`config.mk`:
```
export PLATFORM = asap7
export DESIGN_NAME = serial_transmitter
export DESIGN_NICKNAME = d
export VERILOG_FILES = /design/src/rtl/serial_transmitter.sv
export SDC_FILE = /design/constraint.sdc
export NUM_CORES = 1
export LEC_CHECK = 0
export BUFFER_PORTS_ARGS = -buffer_cell BUFx3_ASAP7_75t_R
export CORE_MARGIN = 1.5
export CORE_UTILIZATION = 45
export CORNER = TC
export DETAILED_ROUTE_END_ITERATION = 7
export GPL_TIMING_DRIVEN = 1
export HOLD_SLACK_MARGIN = 10.0
export PLACE_DENSITY = 0.71
export SLEW_MARGIN = 20
export SYNTH_ARGS = -nofsm -noshare
export SYNTH_HDL_FRONTEND = slang
export SYNTH_SLANG_ARGS = --single-unit
```
`constraint.sdc`:
```
# times in ps, capacitances in fF
create_clock -name clk -period 450 [get_ports clk]
set_clock_uncertainty 15 [all_clocks]
set_input_delay 90 -clock clk [delete_from_list [all_inputs] [get_ports clk]]
set_output_delay 90 -clock clk [all_outputs]
set_load 1 [all_outputs]
```
`src/rtl/serial_transmitter.sv`:
```
// ---------------------------------------------------------------------------
// serial_transmitter
//   Buffers 7-bit words in a small FIFO and sends each one as a 10-bit-period
//   frame on a registered serial line: start (0), data bits 6..0 (MSB first),
//   even parity, stop (1). Frames are sent back to back while words remain
//   buffered, with no idle gap between them.
//
// Parameters
//   CLKS_PER_BIT : clock cycles per serial bit period (1..255)
//   FIFO_DEPTH   : input buffer entries (power of two, >= 2)
//
// Ports
//   clk        : clock, all state changes on the rising edge
//   rst        : synchronous active-high reset, overrides all other inputs
//   valid_in   : producer offers data_in this cycle
//   data_in    : 7-bit payload word
//   ready_out  : buffer not full; a word is taken when valid_in & ready_out
//   serial_out : registered serial line, idles at 1
//   busy       : transmitter FSM is not idle
//   fifo_count : number of buffered words not yet popped
// ---------------------------------------------------------------------------
module serial_transmitter #(
  parameter int CLKS_PER_BIT = 1,
  parameter int FIFO_DEPTH   = 4
) (
  input  logic                          clk,
  input  logic                          rst,
  input  logic                          valid_in,
  input  logic [6:0]                    data_in,
  output logic                          ready_out,
  output logic                          serial_out,
  output logic                          busy,
  output logic [$clog2(FIFO_DEPTH):0]   fifo_count
);

  localparam int PTR_W = $clog2(FIFO_DEPTH);
  localparam int CNT_W = PTR_W + 1;

  typedef enum logic [2:0] {
    IDLE,
    START,
    DATA,
    PARITY,
    STOP
  } state_t;

  state_t           state_q, state_d;
  logic [6:0]       mem [FIFO_DEPTH];
  logic [PTR_W-1:0] wr_ptr, rd_ptr;
  logic [7:0]       bit_cnt_q, bit_cnt_d;
  logic [2:0]       bit_idx_q, bit_idx_d;
  logic [6:0]       shift_q;
  logic             parity_q;
  logic             serial_d;
  logic             bit_done;
  logic             buf_nonempty;
  logic             push;
  logic             pop;

  // Last cycle of the current bit period.
  assign bit_done     = (bit_cnt_q == 8'(CLKS_PER_BIT - 1));
  assign buf_nonempty = (fifo_count != '0);
  assign ready_out    = (fifo_count != CNT_W'(FIFO_DEPTH));
  assign push         = valid_in && ready_out;
  // A word is taken when leaving IDLE or at the end of a stop bit, always
  // judged on the registered count so a fresh push waits one edge.
  assign pop          = buf_nonempty && ((state_q == IDLE) || ((state_q == STOP) && bit_done));
  assign busy         = (state_q != IDLE);

  // State register and registered line.
  // NOTE: clocked state uses non-blocking assignments so every flop samples
  // pre-edge values regardless of statement order.
  always_ff @(posedge clk) begin
    if (rst) begin
      state_q    <= IDLE;
      serial_out <= 1'b1;
      bit_cnt_q  <= '0;
      bit_idx_q  <= '0;
    end else begin
      state_q    <= state_d;
      serial_out <= serial_d;
      bit_cnt_q  <= bit_cnt_d;
      bit_idx_q  <= bit_idx_d;
    end
  end

  // Next-state logic.
  // NOTE: every combinational output gets a default first so no path leaves
  // it unassigned, which would otherwise infer a latch.
  always_comb begin
    state_d = state_q;
    case (state_q)
      IDLE:    if (buf_nonempty) state_d = START;
      START:   if (bit_done) state_d = DATA;
      DATA:    if (bit_done && (bit_idx_q == 3'd0)) state_d = PARITY;
      PARITY:  if (bit_done) state_d = STOP;
      STOP:    if (bit_done) state_d = buf_nonempty ? START : IDLE;
      default: state_d = IDLE;
    endcase
  end

  // Output logic: bit timing, data index and the next line level.
  always_comb begin
    bit_idx_d = bit_idx_q;
    bit_cnt_d = ((state_q == IDLE) || bit_done) ? 8'd0 : bit_cnt_q + 8'd1;

    if ((state_q == START) && bit_done) begin
      bit_idx_d = 3'd6;
    end else if ((state_q == DATA) && bit_done && (bit_idx_q != 3'd0)) begin
      bit_idx_d = bit_idx_q - 3'd1;
    end

    case (state_d)
      IDLE:    serial_d = 1'b1;
      START:   serial_d = 1'b0;
      DATA:    serial_d = shift_q[bit_idx_d];
      PARITY:  serial_d = parity_q;
      STOP:    serial_d = 1'b1;
      default: serial_d = 1'b1;
    endcase
  end

  // Buffer bookkeeping and capture of the word being framed. The captured
  // copy keeps a frame in flight independent of later pushes.
  always_ff @(posedge clk) begin
    if (rst) begin
      wr_ptr     <= '0;
      rd_ptr     <= '0;
      fifo_count <= '0;
      shift_q    <= '0;
      parity_q   <= 1'b0;
    end else begin
      if (push) begin
        wr_ptr <= wr_ptr + PTR_W'(1);
      end
      if (pop) begin
        rd_ptr   <= rd_ptr + PTR_W'(1);
        shift_q  <= mem[rd_ptr];
        parity_q <= ^mem[rd_ptr];
      end
      case ({push, pop})
        2'b10:   fifo_count <= fifo_count + CNT_W'(1);
        2'b01:   fifo_count <= fifo_count - CNT_W'(1);
        default: fifo_count <= fifo_count;
      endcase
    end
  end

  // NOTE: the storage array is deliberately not reset; an entry is only read
  // after it has been written, and leaving it reset-free lets it map to RAM.
  always_ff @(posedge clk) begin
    if (push) begin
      mem[wr_ptr] <= data_in;
    end
  end

endmodule

```
==> impl_summary.txt, run 1 <==
----------------------------------------------------
[Outcome]
  Result of the run ... finished, final reports clean

[STA]
  Setup total negative slack ... 0 ps
  Tcrit/Tclk final ... about 80%
  Worst hold slack across all endpoints ... 26.1 ps
  Final Hold Violating Endpoints ... 0
  Slew of the pin with the lowest slew margin ... roughly 140 ps
  Maximum clock rate ... 2.77 GHz
  Crit path time final ... 361 ps
  Slew Limit Headroom ... a little under three fifths
  Post-layout worst setup margin ... between 80 and 90 ps
  Max-slew violation count ... 0
  RSZ-0062 raised after global routing ... false
  Endpoints failing setup ... 0

[Placed design]
  Final GP Congestion ... 0.499
  Count of input and output buffers ... 15
  DP Area ... 43.8 um2
  Place WS ... between 90 and 100 ps
  Instance count after placement with tap cells included ... roughly 400
  DP HPWL ... ~420 um

[Layout]
  # diodes ... 0
  Area added between synthesis and finish ... 9.40%
  Non-Filler Cell Area, Final ... between 40 and 50 um2
  Most used cells in the layout excluding fill and tap cells ... DFFHQNx1_ASAP7_75t_R (60), NOR2x1_ASAP7_75t_R (39), INVx1_ASAP7_75t_R (38)
  Share of post-route cells with drive strength above 1 ... 28.4%
  Most common library cell in the layout ignoring fill and taps ... DFFHQNx1_ASAP7_75t_R
  Number of nets in the finished design ... ~350
  Final core utilization ... slightly above 50%
  Final standard cell count with taps included and fillers excluded ... 412

[Critical path]
  Critical Path Sink Type ... register
  Biggest fanout along the worst timing path ... 5
  Kind of critical path ... reg2reg
  Reg-to-reg startpoint ... bit_cnt_q[0]$_SDFF_PP0_
  Critical path startpoint category ... register
  Worst setup path startpoint ... bit_cnt_q[0]$_SDFF_PP0_
  Signal arrival time at the worst endpoint ... roughly 410 ps
  Data required time of the worst path ... between 400 and 500 ps

[Power and ir drop]
  Areal power density over the cells ... roughly 16,000 nW/um2
  Overall Power ... between 0.7 and 0.8 mW
  Leakage component of the power ... about 38 nW
  Maximum VDD drop ... 6.71 mV

[Detailed routing]
  Number of vias in the routed layout ... around 2,500
  M4 WL post-DR ... 41 um
  Number of DRC violations after detailed routing ... 0
  Mean routed wirelength per cell ... roughly 1.4 um
  Average vias per placed instance ... 6.09
  Wire length reported by the detailed router ... about 590 um
  M2 Routed Length ... about 270 um
  Final ANT Viol Nets ... 0
  Total M3 wirelength after detailed routing ... approximately 280 um
  Initial DRC Count ... approximately 60
  Number of iterations in the first detailed-routing pass ... 4

[Clocking]
  Clk sink count ... 60
  Post-cts repair resize count ... 0
  Root buf cell ... BUFx2_ASAP7_75t_R
  Hold buffer count at CTS ... 0
  Num CTS Buffers ... 9
  Clock transition time at the flip-flop clock pins of the worst setup and hold paths ... between 30 and 40 ps
  Worst-Skew Late Latency ... approximately 62 ps
  TritonCTS clock tree ... built
  Number of buffers on the longest clock path ... 2
  H-tree Lvls ... 3
  # Post-CTS Setup Buffers ... 0

[Synthesis]
  Sequential cell area fraction in the yosys report ... 42.1%
  Post-synthesis register bit count ... 60
  Post-synth top area cell ... DFFHQNx1_ASAP7_75t_R
  Distinct cell type count of the synthesized netlist ... 30
  Mean cell area of the mapped netlist ... 0.128 um2
  Syn_nets ... around 340
  Share of the synthesized area in the top cell type ... 42.1%
  Cell area after synthesis ... 41.6 um2
  Post-synth ARST share ... 0%
  Main area contributors after synthesis ... DFFHQNx1_ASAP7_75t_R (42%), NOR2x1_ASAP7_75t_R (8.2%), AO21x1_ASAP7_75t_R (7.4%)
  Number of standard cells after synthesis ... ~330
  Leading register cell type out of synthesis ... DFFHQNx1_ASAP7_75t_R
  Yosys warning total ... 1

[Die]
  Placeable core area ... between 90 and 100 um2
  Die Height ... approximately 13 um
  Area of the die ... ~160 um2
  Initial standard-cell utilization of the core ... 46.0%
  I/O pins ... 16
  Chip width ... 12.6 um
  Rows ... 35

[Run]
  Max-capacitance violation count ... 0

[Global routing]
  Combined global-route utilization of all metal layers ... ~4.7%
  Residual overflow from global routing ... 0
  Global-route wire length before repair ... between 900 and 1000 um
  Via count of the first global-routing pass ... approximately 2,300
  Largest net degree at the start of global routing ... 29

[Worst hold path]
  Worst Min Path Start ... rst
  HP Class ... in2reg

----------------------------------------------------
==> path summary, 6_finish.rpt <==
path / to / slack (ps) / cells past startpoint
setup / recovery: serial_out$_SDFF_PP1_ / 89 / 7
hold / removal: fifo_count[1]$_SDFFE_PP0P_ / 26 / 2
setup reg to reg: serial_out$_SDFF_PP1_ / 89 / 7
hold reg to reg: rd_ptr[0]$_SDFFE_PP0P_ / 53 / 2
==> worst max-delay path: stages (launching register included) <==
cell and delay, ps:
DFFHQNx1_ASAP7_75t_R 73, AND4x2_ASAP7_75t_R 51, NAND2x2_ASAP7_75t_R 17, OR4x1_ASAP7_75t_R 48, OA21x2_ASAP7_75t_R 30, OA211x2_ASAP7_75t_R 41, OR5x1_ASAP7_75t_R 46, OA211x2_ASAP7_75t_R 38
==> area by class of cell <==
class	instances	area, um2
flip-flops and latches	60	17.5
inverters	38	1.66
multi-input cells	213	21.2
fillers	468	44.8
well taps	70	2.04
clock buffers	13	1.53
repair buffers	16	1.40
clock inverters	2	0.146
==> registers in the layout, indices dropped and copies added (netlist names), named ones only <==
name / flops
serial_out: 1
fifo_count: 3
rd_ptr: 2
bit_idx_q: 3
mem: 28
state_q: 3
parity_q: 1
wr_ptr: 2
bit_cnt_q: 8
shift_q: 7
==> layer usage <==
| metal | vias to the layer above | GRT usage [%] | share of wire, % |
|---|---|---|---|
| M4 | 10 | 2.19 | 6.9 |
| M3 | 75 | 8.60 | 46 |
| M5 | 0 | 1.47 | 1.9 |
| M2 | 1324 | 10.8 | 45 |
| M1 | 1101 | - | - |
| M7 | - | 0 | 0 |
| M6 | 0 | 0 | 0 |
==> report_power, final <==
group,switching (mW),internal [mW]
combinational,0.134,0.176
sequential,0.0394,0.243
clock,0.0571,0.0610
==> kinds of logic (layout without fill, tap and decap cells) <==
| group | Yosys count | after routing | synth area share (%) |
|---|---|---|---|
| AND/OR/NAND/NOR | 126 | 126 | 27.6 |
| XOR/XNOR | 13 | 13 | 5.02 |
| buffers and inverters | 52 | 69 | 6.91 |
| flip-flops | 60 | 60 | 42.1 |
| AO/OA/AOI/OAI | 74 | 74 | 18.4 |
==> synthesized netlist by cell type, types with 3 or more instances <==
cell type / n
DFFHQNx1_ASAP7_75t_R: 60
NOR2x1_ASAP7_75t_R: 39
INVx1_ASAP7_75t_R: 38
AO21x1_ASAP7_75t_R: 35
NAND2x1_ASAP7_75t_R: 32
OA211x2_ASAP7_75t_R: 25
AND3x1_ASAP7_75t_R: 18
AND2x2_ASAP7_75t_R: 12
BUFx2_ASAP7_75t_R: 11
XNOR2x2_ASAP7_75t_R: 8
OR3x1_ASAP7_75t_R: 7
OA21x2_ASAP7_75t_R: 5
OR2x2_ASAP7_75t_R: 5
XOR2x2_ASAP7_75t_R: 5
OAI21x1_ASAP7_75t_R: 4
OR4x1_ASAP7_75t_R: 3
Note: power is estimated with default switching activity, not from simulation.
==> run 2: changes to the inputs <==
--- a/config.mk
+++ b/config.mk
@@ -5,6 +5,7 @@
 export SDC_FILE = /design/constraint.sdc
 export NUM_CORES = 1
 export LEC_CHECK = 0
+export ABC_AREA = 1
 export BUFFER_PORTS_ARGS = -buffer_cell BUFx3_ASAP7_75t_R
 export CORE_MARGIN = 1.5
 export CORE_UTILIZATION = 45
==> constraint.sdc (replaced) <==
# times in ps, capacitances in fF
create_clock -name clk -period 360 [get_ports clk]
set_clock_uncertainty 15 [all_clocks]
set_input_delay 72 -clock clk [delete_from_list [all_inputs] [get_ports clk]]
set_output_delay 72 -clock clk [all_outputs]
set_load 1 [all_outputs]
==> run 2 against run 1 <==
Flip-flop and latch count unchanged. Sequential power increased by 34%. Via count increased by 6.5%. Worst hold slack got worse by 11 ps. Register-to-register slack got worse by 45 ps. Routed wire length increased by 8.4%. Maximum frequency increased by 14%. Synthesized cell count increased by 4.6%. Power increased by 52%. Non-clock buffer count increased by 11. Clock power increased by 43%. Critical path type unchanged. Critical endpoint is now mem[3][6]$_DFFE_PP_. Largest power group unchanged. Highest routed layer unchanged.
==> impl_summary.txt, run 2 <==
----------------------------------------------------
[STA]
  Max-slew violation count ... 0 (unchanged)
  Final Hold Violating Endpoints ... 0 (unchanged)
  RSZ-0062 raised after global routing ... false (unchanged)
  Endpoints failing setup ... 0 (unchanged)
  Slew Limit Headroom ... 58.6% (was 57.2%)
  Maximum clock rate ... 3.16 GHz (was 2.77 GHz)
  Tcrit/Tclk final ... 87.8% (was 80.1%)
  Setup total negative slack ... 0 ps (unchanged)
  Slew of the pin with the lowest slew margin ... 133 ps (was 137 ps)
  Crit path time final ... 316 ps (was 361 ps)

[Die]
  Initial standard-cell utilization of the core ... 45.8% (was 46.0%)
  I/O pins ... 16 (unchanged)
  Die Height ... 12.9 um (was 12.6 um)
  Placeable core area ... 95.5 um2 (was 90.3 um2)
  Chip width ... 12.9 um (was 12.6 um)
  Rows ... 36 (was 35)
  Area of the die ... 165 um2 (was 159 um2)

[Run]
  Max-capacitance violation count ... 0 (unchanged)

[Layout]
  Largest regs ... mem (28), bit_cnt_q (8), shift_q (7) (unchanged)
  Most used cells in the layout excluding fill and tap cells ... DFFHQNx1_ASAP7_75t_R (60), OA21x2_ASAP7_75t_R (43), NAND2x1_ASAP7_75t_R (42) (was DFFHQNx1_ASAP7_75t_R (60), NOR2x1_ASAP7_75t_R (39), INVx1_ASAP7_75t_R (38))
  Area added between synthesis and finish ... 11.4% (was 9.40%)
  Number of nets in the finished design ... 376 (was 348)
  # diodes ... 0 (unchanged)
  Final core utilization ... 51.0% (was 50.3%)
  Max reg flops ... 28 (unchanged)
  Most flop-heavy register ... mem (unchanged)
  Most common library cell in the layout ignoring fill and taps ... DFFHQNx1_ASAP7_75t_R (unchanged)
  Final standard cell count with taps included and fillers excluded ... 442 (was 412)
  Share of post-route cells with drive strength above 1 ... 36.2% (was 28.4%)

[Synthesis]
  Distinct cell type count of the synthesized netlist ... 30 (unchanged)
  Most frequent cell after synthesis ... DFFHQNx1_ASAP7_75t_R (unchanged)
  Cell area after synthesis ... 43.8 um2 (was 41.6 um2)
  Yosys warning total ... 1 (unchanged)
  Share of the synthesized area in the top cell type ... 40.0% (was 42.1%)
  Post-synthesis register bit count ... 60 (unchanged)
  Syn_nets ... 350 (was 335)
  Post-synth ARST share ... 0% (unchanged)
  Main area contributors after synthesis ... DFFHQNx1_ASAP7_75t_R (40%), OA21x2_ASAP7_75t_R (10%), NAND2x1_ASAP7_75t_R (8.4%) (was DFFHQNx1_ASAP7_75t_R (42%), NOR2x1_ASAP7_75t_R (8.2%), AO21x1_ASAP7_75t_R (7.4%))
  Sequential cell area fraction in the yosys report ... 40.0% (was 42.1%)
  Mean cell area of the mapped netlist ... 0.129 um2 (was 0.128 um2)
  Leading register cell type out of synthesis ... DFFHQNx1_ASAP7_75t_R (unchanged)
  Post-synth top cells ... DFFHQNx1_ASAP7_75t_R (60), OA21x2_ASAP7_75t_R (43), NAND2x1_ASAP7_75t_R (42) (was DFFHQNx1_ASAP7_75t_R (60), NOR2x1_ASAP7_75t_R (39), INVx1_ASAP7_75t_R (38))
  Post-synth top area cell ... DFFHQNx1_ASAP7_75t_R (unchanged)
  Number of standard cells after synthesis ... 340 (was 325)

[Global routing]
  Combined global-route utilization of all metal layers ... 5.15% (was 4.70%)
  Residual overflow from global routing ... 0 (unchanged)
  Global-route wire length before repair ... 1130 um (was 999 um)
  Largest net degree at the start of global routing ... 16 (was 29)
  Via count of the first global-routing pass ... 2,587 (was 2,289)

[Clocking]
  Root buf cell ... BUFx2_ASAP7_75t_R (unchanged)
  Clock transition time at the flip-flop clock pins of the worst setup and hold paths ... 32 ps (was 33 ps)
  TritonCTS clock tree ... built (unchanged)
  # Post-CTS Setup Buffers ... 0 (unchanged)
  H-tree Lvls ... 3 (unchanged)
  Clk sink count ... 60 (unchanged)
  Worst-Skew Late Latency ... 63 ps (was 62 ps)
  Number of buffers on the longest clock path ... 2 (unchanged)
  Num CTS Buffers ... 9 (unchanged)

[Power and ir drop]
  Sequential Power Share ... 35.1% (was 39.7%)
  Switching Share ... 34.4% (was 32.5%)
  Leakage component of the power ... 42.0 nW (was 37.8 nW)
  Portion of total power attributed to combinational logic ... 49.2% (was 43.7%)
  Internal power ... 0.708 mW (was 0.480 mW)
  Sw power ... 0.372 mW (was 0.231 mW)
  Relative contribution of the clock network to total power ... 15.6% (was 16.6%)
  Maximum VDD drop ... 5.68 mV (was 6.71 mV)
  Areal power density over the cells ... 22,100 nW/um2 (was 15,600 nW/um2)

[Worst hold path]
  HP Class ... in2reg (unchanged)
  Destination of the worst hold path ... mem[3][6]$_DFFE_PP_ (was fifo_count[1]$_SDFFE_PP0P_)
  Number of cells traversed by the worst hold path ... 2 (unchanged)
  Worst Min Path Start ... data_in[6] (was rst)

[Critical path]
  Biggest fanout along the worst timing path ... 15 (was 5)
  Data required time of the worst path ... 395 ps (was 496 ps)
  Critical path startpoint category ... register (unchanged)
  Kind of critical path ... reg2reg (unchanged)
  Reg-to-reg startpoint ... fifo_count[0]$_SDFFE_PP0P_ (was bit_cnt_q[0]$_SDFF_PP0_)
  Reg2Reg Setup Slack ... 44 ps (was 89 ps)
  Reg-to-Reg End ... mem[3][6]$_DFFE_PP_ (was serial_out$_SDFF_PP1_)
  Critical Path Sink Type ... register (unchanged)
  Signal arrival time at the worst endpoint ... 351 ps (was 406 ps)
  Logic depth of the worst register-to-register path ... 7 (unchanged)

[Detailed routing]
  Final ANT Viol Nets ... 0 (unchanged)
  Initial DRC Count ... 42 (was 59)
  Number of iterations in the first detailed-routing pass ... 4 (unchanged)
  Number of vias in the routed layout ... 2,673 (was 2,510)
  Number of DRC violations after detailed routing ... 0 (unchanged)
  Wire length reported by the detailed router ... 644 um (was 594 um)
  Average vias per placed instance ... 6.05 (was 6.09)
  Mean routed wirelength per cell ... 1.46 um (was 1.44 um)

[Placed design]
  DP HPWL ... 478 um (was 424 um)
  Count of input and output buffers ... 15 (unchanged)
  Instance count after placement with tap cells included ... 420 (was 397)
  Final GP Congestion ... 0.519 (was 0.499)

[Outcome]
  Result of the run ... finished, final reports clean (unchanged)

----------------------------------------------------
==> run 2: cell count changes after synthesis, moves of 10 or more <==
cell,delta
AND2x2_ASAP7_75t_R,+11
AO21x1_ASAP7_75t_R,-11
NAND2x1_ASAP7_75t_R,+10
NOR2x1_ASAP7_75t_R,-20
OA211x2_ASAP7_75t_R,-23
OA21x2_ASAP7_75t_R,+38
==> run 2: power groups by stage <==
stage	Clock [mW]	Sequential [mW]	Combinational (mW)
final	0.169	0.379	0.531
after global placement	0	0.389	0.529
after CTS	0.170	0.380	0.536
after floorplan	0	0.387	0.484
after global routing	0.176	0.385	0.559
after detailed placement	0	0.390	0.533
==> run 2: worst max path at each step <==
stage                               startpoint  slack [ps]                     to
floorplan              bit_cnt_q[7]$_SDFF_PP0_          75  serial_out$_SDFF_PP1_
global placement    fifo_count[0]$_SDFFE_PP0P_          55    mem[3][5]$_DFFE_PP_
detailed placement  fifo_count[0]$_SDFFE_PP0P_          50    mem[3][3]$_DFFE_PP_
CTS                      state_q[2]$_SDFF_PP0_          44                   busy
global route             state_q[2]$_SDFF_PP0_          32                   busy
finish              fifo_count[0]$_SDFFE_PP0P_          44    mem[3][6]$_DFFE_PP_
==> run 2: metrics by stage <==
stage                     setup slack [ps]  area (um2)  hold WS (ps)  power, mW
after global routing                  32.5        48.8          10.6       1.12
after global placement                55.5        46.3          45.9      0.918
after floorplan                       74.9        43.8          44.5      0.872
after detailed placement              49.7        46.3          47.0      0.923
after CTS                             43.5        48.3          10.1       1.09
final                                 44.0        48.8          15.2       1.08
==> run 2: worst max-delay path, cell delays in order (launching register included) <==
cell and delay, ps:
DFFHQNx1_ASAP7_75t_R 75, AND2x4_ASAP7_75t_R 35, NAND2x2_ASAP7_75t_R 14, AND2x4_ASAP7_75t_R 25, INVx3_ASAP7_75t_R 10, OR3x1_ASAP7_75t_R 73
NAND2x1_ASAP7_75t_R 27, OA21x2_ASAP7_75t_R 25
==> run 2: repair_timing <==
item	4_1_cts	5_1_grt
resized for setup	0	0
hold endpoints to repair	2	17
endpoints found under the setup margin	0	0
hold buffers	1	6
==> run 2: area by class of cell <==
class	instances	area [um2]
Sequential cell	60	17.5
Clock inverter	1	0.0729
Clock buffer	14	1.88
Multi-Input combinational cell	224	22.9
Inverter	44	2.03
Tap cell	72	2.10
Timing Repair Buffer	27	2.26
Fill cell	488	46.8
==> run 2: logic make-up (layout without fill, tap and decap cells) <==
kind of cell           after synthesis  after routing  synth area share [%]
buffers and inverters               56             86                  7.69
XOR/XNOR                             7              7                  2.60
flip-flops                          60             60                  40.0
AND/OR/NAND/NOR                    119            119                  25.9
AO/OA/AOI/OAI                       98             98                  23.9
==> run 2: per-layer routing <==
metal / track usage (%) / up-vias / part of all wire [%] / wire length, um
M1: - / 1153 / - / -
M3: 10.0 / 73 / 48 / 312
M6: 0 / 0 / 0 / 0
M2: 11.4 / 1428 / 44 / 281
M5: 1.76 / 0 / 2.5 / 16
M7: 0 / - / 0 / 0
M4: 2.05 / 19 / 5.1 / 33
==> run 3: changes to the inputs <==
--- a/config.mk
+++ b/config.mk
@@ -10,6 +10,7 @@
 export CORE_MARGIN = 1.5
 export CORE_UTILIZATION = 45
 export CORNER = TC
+export CTS_BUF_LIST = BUFx4_ASAP7_75t_R BUFx8_ASAP7_75t_R
 export DETAILED_ROUTE_END_ITERATION = 7
 export GPL_TIMING_DRIVEN = 1
 export HOLD_SLACK_MARGIN = 10.0
==> run 3 against run 2 <==
Clock power shrank 12%. First-iteration DRC count shrank 19%. Power shrank 2.0%. Combinational power is essentially flat. Routed wire length shrank 0.78%. Maximum frequency grew 1.8%. Worst hold slack gained 1.9 ps. Utilization shrank 0.73 points. Cell count shrank 1.4%. Via count shrank 0.49%. Critical endpoint is now mem[3][1]$_DFFE_PP_.
==> impl_summary.txt, run 3 (synthesis results as in run 2) <==
----------------------------------------------------
[Critical path]
  Total buffers and inverters traversed by the critical path ... 1 (unchanged)
  Critical path's slowest cell ... OR3x1_ASAP7_75t_R (was DFFHQNx1_ASAP7_75t_R)
  Critical path cell sequence ... AND2x4 > NAND2x2 > AND2x4 > INVx3 > OR3x1 > NAND2x1 > OA21x2 (unchanged)
  Most frequent CP cell ... AND2x4_ASAP7_75t_R (unchanged)
  Critical path startpoint category ... register (unchanged)
  Signal arrival time at the worst endpoint ... 345 ps (was 351 ps)
  Maximum single-stage delay on the critical path ... 73 ps (was 75 ps)
  Kind of critical path ... reg2reg (unchanged)
  Data required time of the worst path ... 394 ps (was 395 ps)
  Critical Path Sink Type ... register (unchanged)
  Gate family responsible for the most delay along the worst path ... simple AND/OR/NAND/NOR gates (unchanged)
  Biggest fanout along the worst timing path ... 15 (unchanged)

[Clocking]
  Number of buffers on the longest clock path ... 2 (unchanged)
  Root buf cell ... BUFx4_ASAP7_75t_R (was BUFx2_ASAP7_75t_R)
  H-tree Lvls ... 3 (unchanged)
  Post-cts repair resize count ... 0 (unchanged)
  Num CTS Buffers ... 9 (unchanged)
  Clk sink count ... 60 (unchanged)
  Clock transition time at the flip-flop clock pins of the worst setup and hold paths ... 22 ps (was 32 ps)
  Worst-Skew Late Latency ... 62 ps (was 63 ps)
  TritonCTS clock tree ... built (unchanged)
  # Post-CTS Setup Buffers ... 0 (unchanged)

[Layout]
  Largest regs ... mem (28), bit_cnt_q (8), shift_q (7) (unchanged)
  FILL cells ... 500 (was 488)
  Most flop-heavy register ... mem (unchanged)
  Final core utilization ... 50.3% (was 51.0%)
  Sequential cell area ... 17.5 um2 (unchanged)
  Most used cells in the layout excluding fill and tap cells ... DFFHQNx1_ASAP7_75t_R (60), OA21x2_ASAP7_75t_R (43), NAND2x1_ASAP7_75t_R (42) (unchanged)
  Non-Filler Cell Area, Final ... 48.1 um2 (was 48.8 um2)
  Number of nets in the finished design ... 370 (was 376)
  Most common library cell in the layout ignoring fill and taps ... DFFHQNx1_ASAP7_75t_R (unchanged)
  Multi-input gate area in the final layout ... 22.9 um2 (unchanged)
  Max reg flops ... 28 (unchanged)
  # diodes ... 0 (unchanged)
  Share of post-route cells with drive strength above 1 ... 35.2% (was 36.2%)
  Area added between synthesis and finish ... 9.76% (was 11.4%)

[Detailed routing]
  Number of DRC violations after detailed routing ... 0 (unchanged)
  Wire length reported by the detailed router ... 639 um (was 644 um)
  Initial DRC Count ... 34 (was 42)
  Final ANT Viol Nets ... 0 (unchanged)
  Average vias per placed instance ... 6.10 (was 6.05)
  Number of vias in the routed layout ... 2,660 (was 2,673)
  Number of iterations in the first detailed-routing pass ... 2 (was 4)
  Mean routed wirelength per cell ... 1.47 um (was 1.46 um)

[STA]
  Setup total negative slack ... 0 ps (unchanged)
  Endpoints failing setup ... 0 (unchanged)
  Tcrit/Tclk final ... 86.2% (was 87.8%)
  Worst hold slack across all endpoints ... 17.1 ps (was 15.2 ps)
  Crit path time final ... 310 ps (was 316 ps)
  Slew of the pin with the lowest slew margin ... 131 ps (was 133 ps)
  Max-slew violation count ... 0 (unchanged)
  Slew Limit Headroom ... 59.1% (was 58.6%)
  Maximum clock rate ... 3.22 GHz (was 3.16 GHz)
  Final Hold Violating Endpoints ... 0 (unchanged)
  RSZ-0062 raised after global routing ... false (unchanged)

[Global routing]
  Largest net degree at the start of global routing ... 16 (unchanged)
  Combined global-route utilization of all metal layers ... 5.17% (was 5.15%)
  Via count of the first global-routing pass ... 2,565 (was 2,587)
  Global-route wire length before repair ... 1130 um (about the same)
  Residual overflow from global routing ... 0 (unchanged)

[Outcome]
  Result of the run ... finished, final reports clean (unchanged)

[Placed design]
  Final GP Congestion ... 0.519 (unchanged)
  DP HPWL ... 478 um (unchanged)
  DP Area ... 46.3 um2 (unchanged)
  Count of input and output buffers ... 15 (unchanged)

[Die]
  I/O pins ... 16 (unchanged)
  Rows ... 36 (unchanged)
  Area of the die ... 165 um2 (unchanged)
  Die Height ... 12.9 um (unchanged)
  Placeable core area ... 95.5 um2 (unchanged)
  Chip width ... 12.9 um (unchanged)
  Initial standard-cell utilization of the core ... 45.8% (unchanged)

[Power and ir drop]
  Leakage component of the power ... 41.1 nW (was 42.0 nW)
  Maximum VDD drop ... 5.63 mV (was 5.68 mV)
  Areal power density over the cells ... 22,000 nW/um2 (was 22,100 nW/um2)

[Run]
  Max-capacitance violation count ... 0 (unchanged)

[Worst hold path]
  HP Class ... in2reg (unchanged)

----------------------------------------------------
[run 3: area by class of cell]
| cell class | instances | share of cell area [%] |
|---|---|---|
| clock buffers | 12 | 3.00 |
| clock inverters | 3 | 0.516 |
| repair buffers | 21 | 3.79 |
| flip-flops and latches | 60 | 36.4 |
| well taps | 72 | 4.37 |
| inverters | 44 | 4.22 |
| multi-input cells | 224 | 47.7 |
[run 3: timing repair]
action	4_1_cts	5_1_grt
hold endpoints to repair	1	0
hold buffers	1	0
setup endpoints to repair	0	0
[run 3: metal layers]
metal | part of all wire (%) | global-route usage [%] | vias to the layer above | wire length (um)
M7 | 0 | 0 | - | 0
M6 | 0 | 0 | 0 | 0
M5 | 2.7 | 1.76 | 0 | 17
M4 | 5.9 | 2.33 | 24 | 38
M3 | 48 | 9.97 | 71 | 309
M2 | 43 | 11.3 | 1424 | 274
M1 | - | - | 1141 | -
[run 3: metrics by stage]
step	setup WS (ps)	instances	power, mW
final	49.5	436	1.06
after global routing	37.9	436	1.10
after CTS	48.5	436	1.07
after detailed placement	49.7	420	0.923
after global placement	55.5	420	0.918
after floorplan	74.9	340	0.872
[run 3: final timing paths]
kind	start	endpoint	slack (ps)	cells after the start
setup / recovery	fifo_count[0]$_SDFFE_PP0P_	mem[3][1]$_DFFE_PP_	50	7
hold / removal	data_in[4]	mem[2][4]$_DFFE_PP_	17	2
setup reg to reg	fifo_count[0]$_SDFFE_PP0P_	mem[3][1]$_DFFE_PP_	50	7
hold reg to reg	bit_cnt_q[7]$_SDFF_PP0_	bit_cnt_q[7]$_SDFF_PP0_	47	1
[run 3: where the power goes]
group | switching, mW | internal [mW]
Clock | 0.0718 | 0.0761
Combinational | 0.247 | 0.283
Sequential | 0.0513 | 0.329
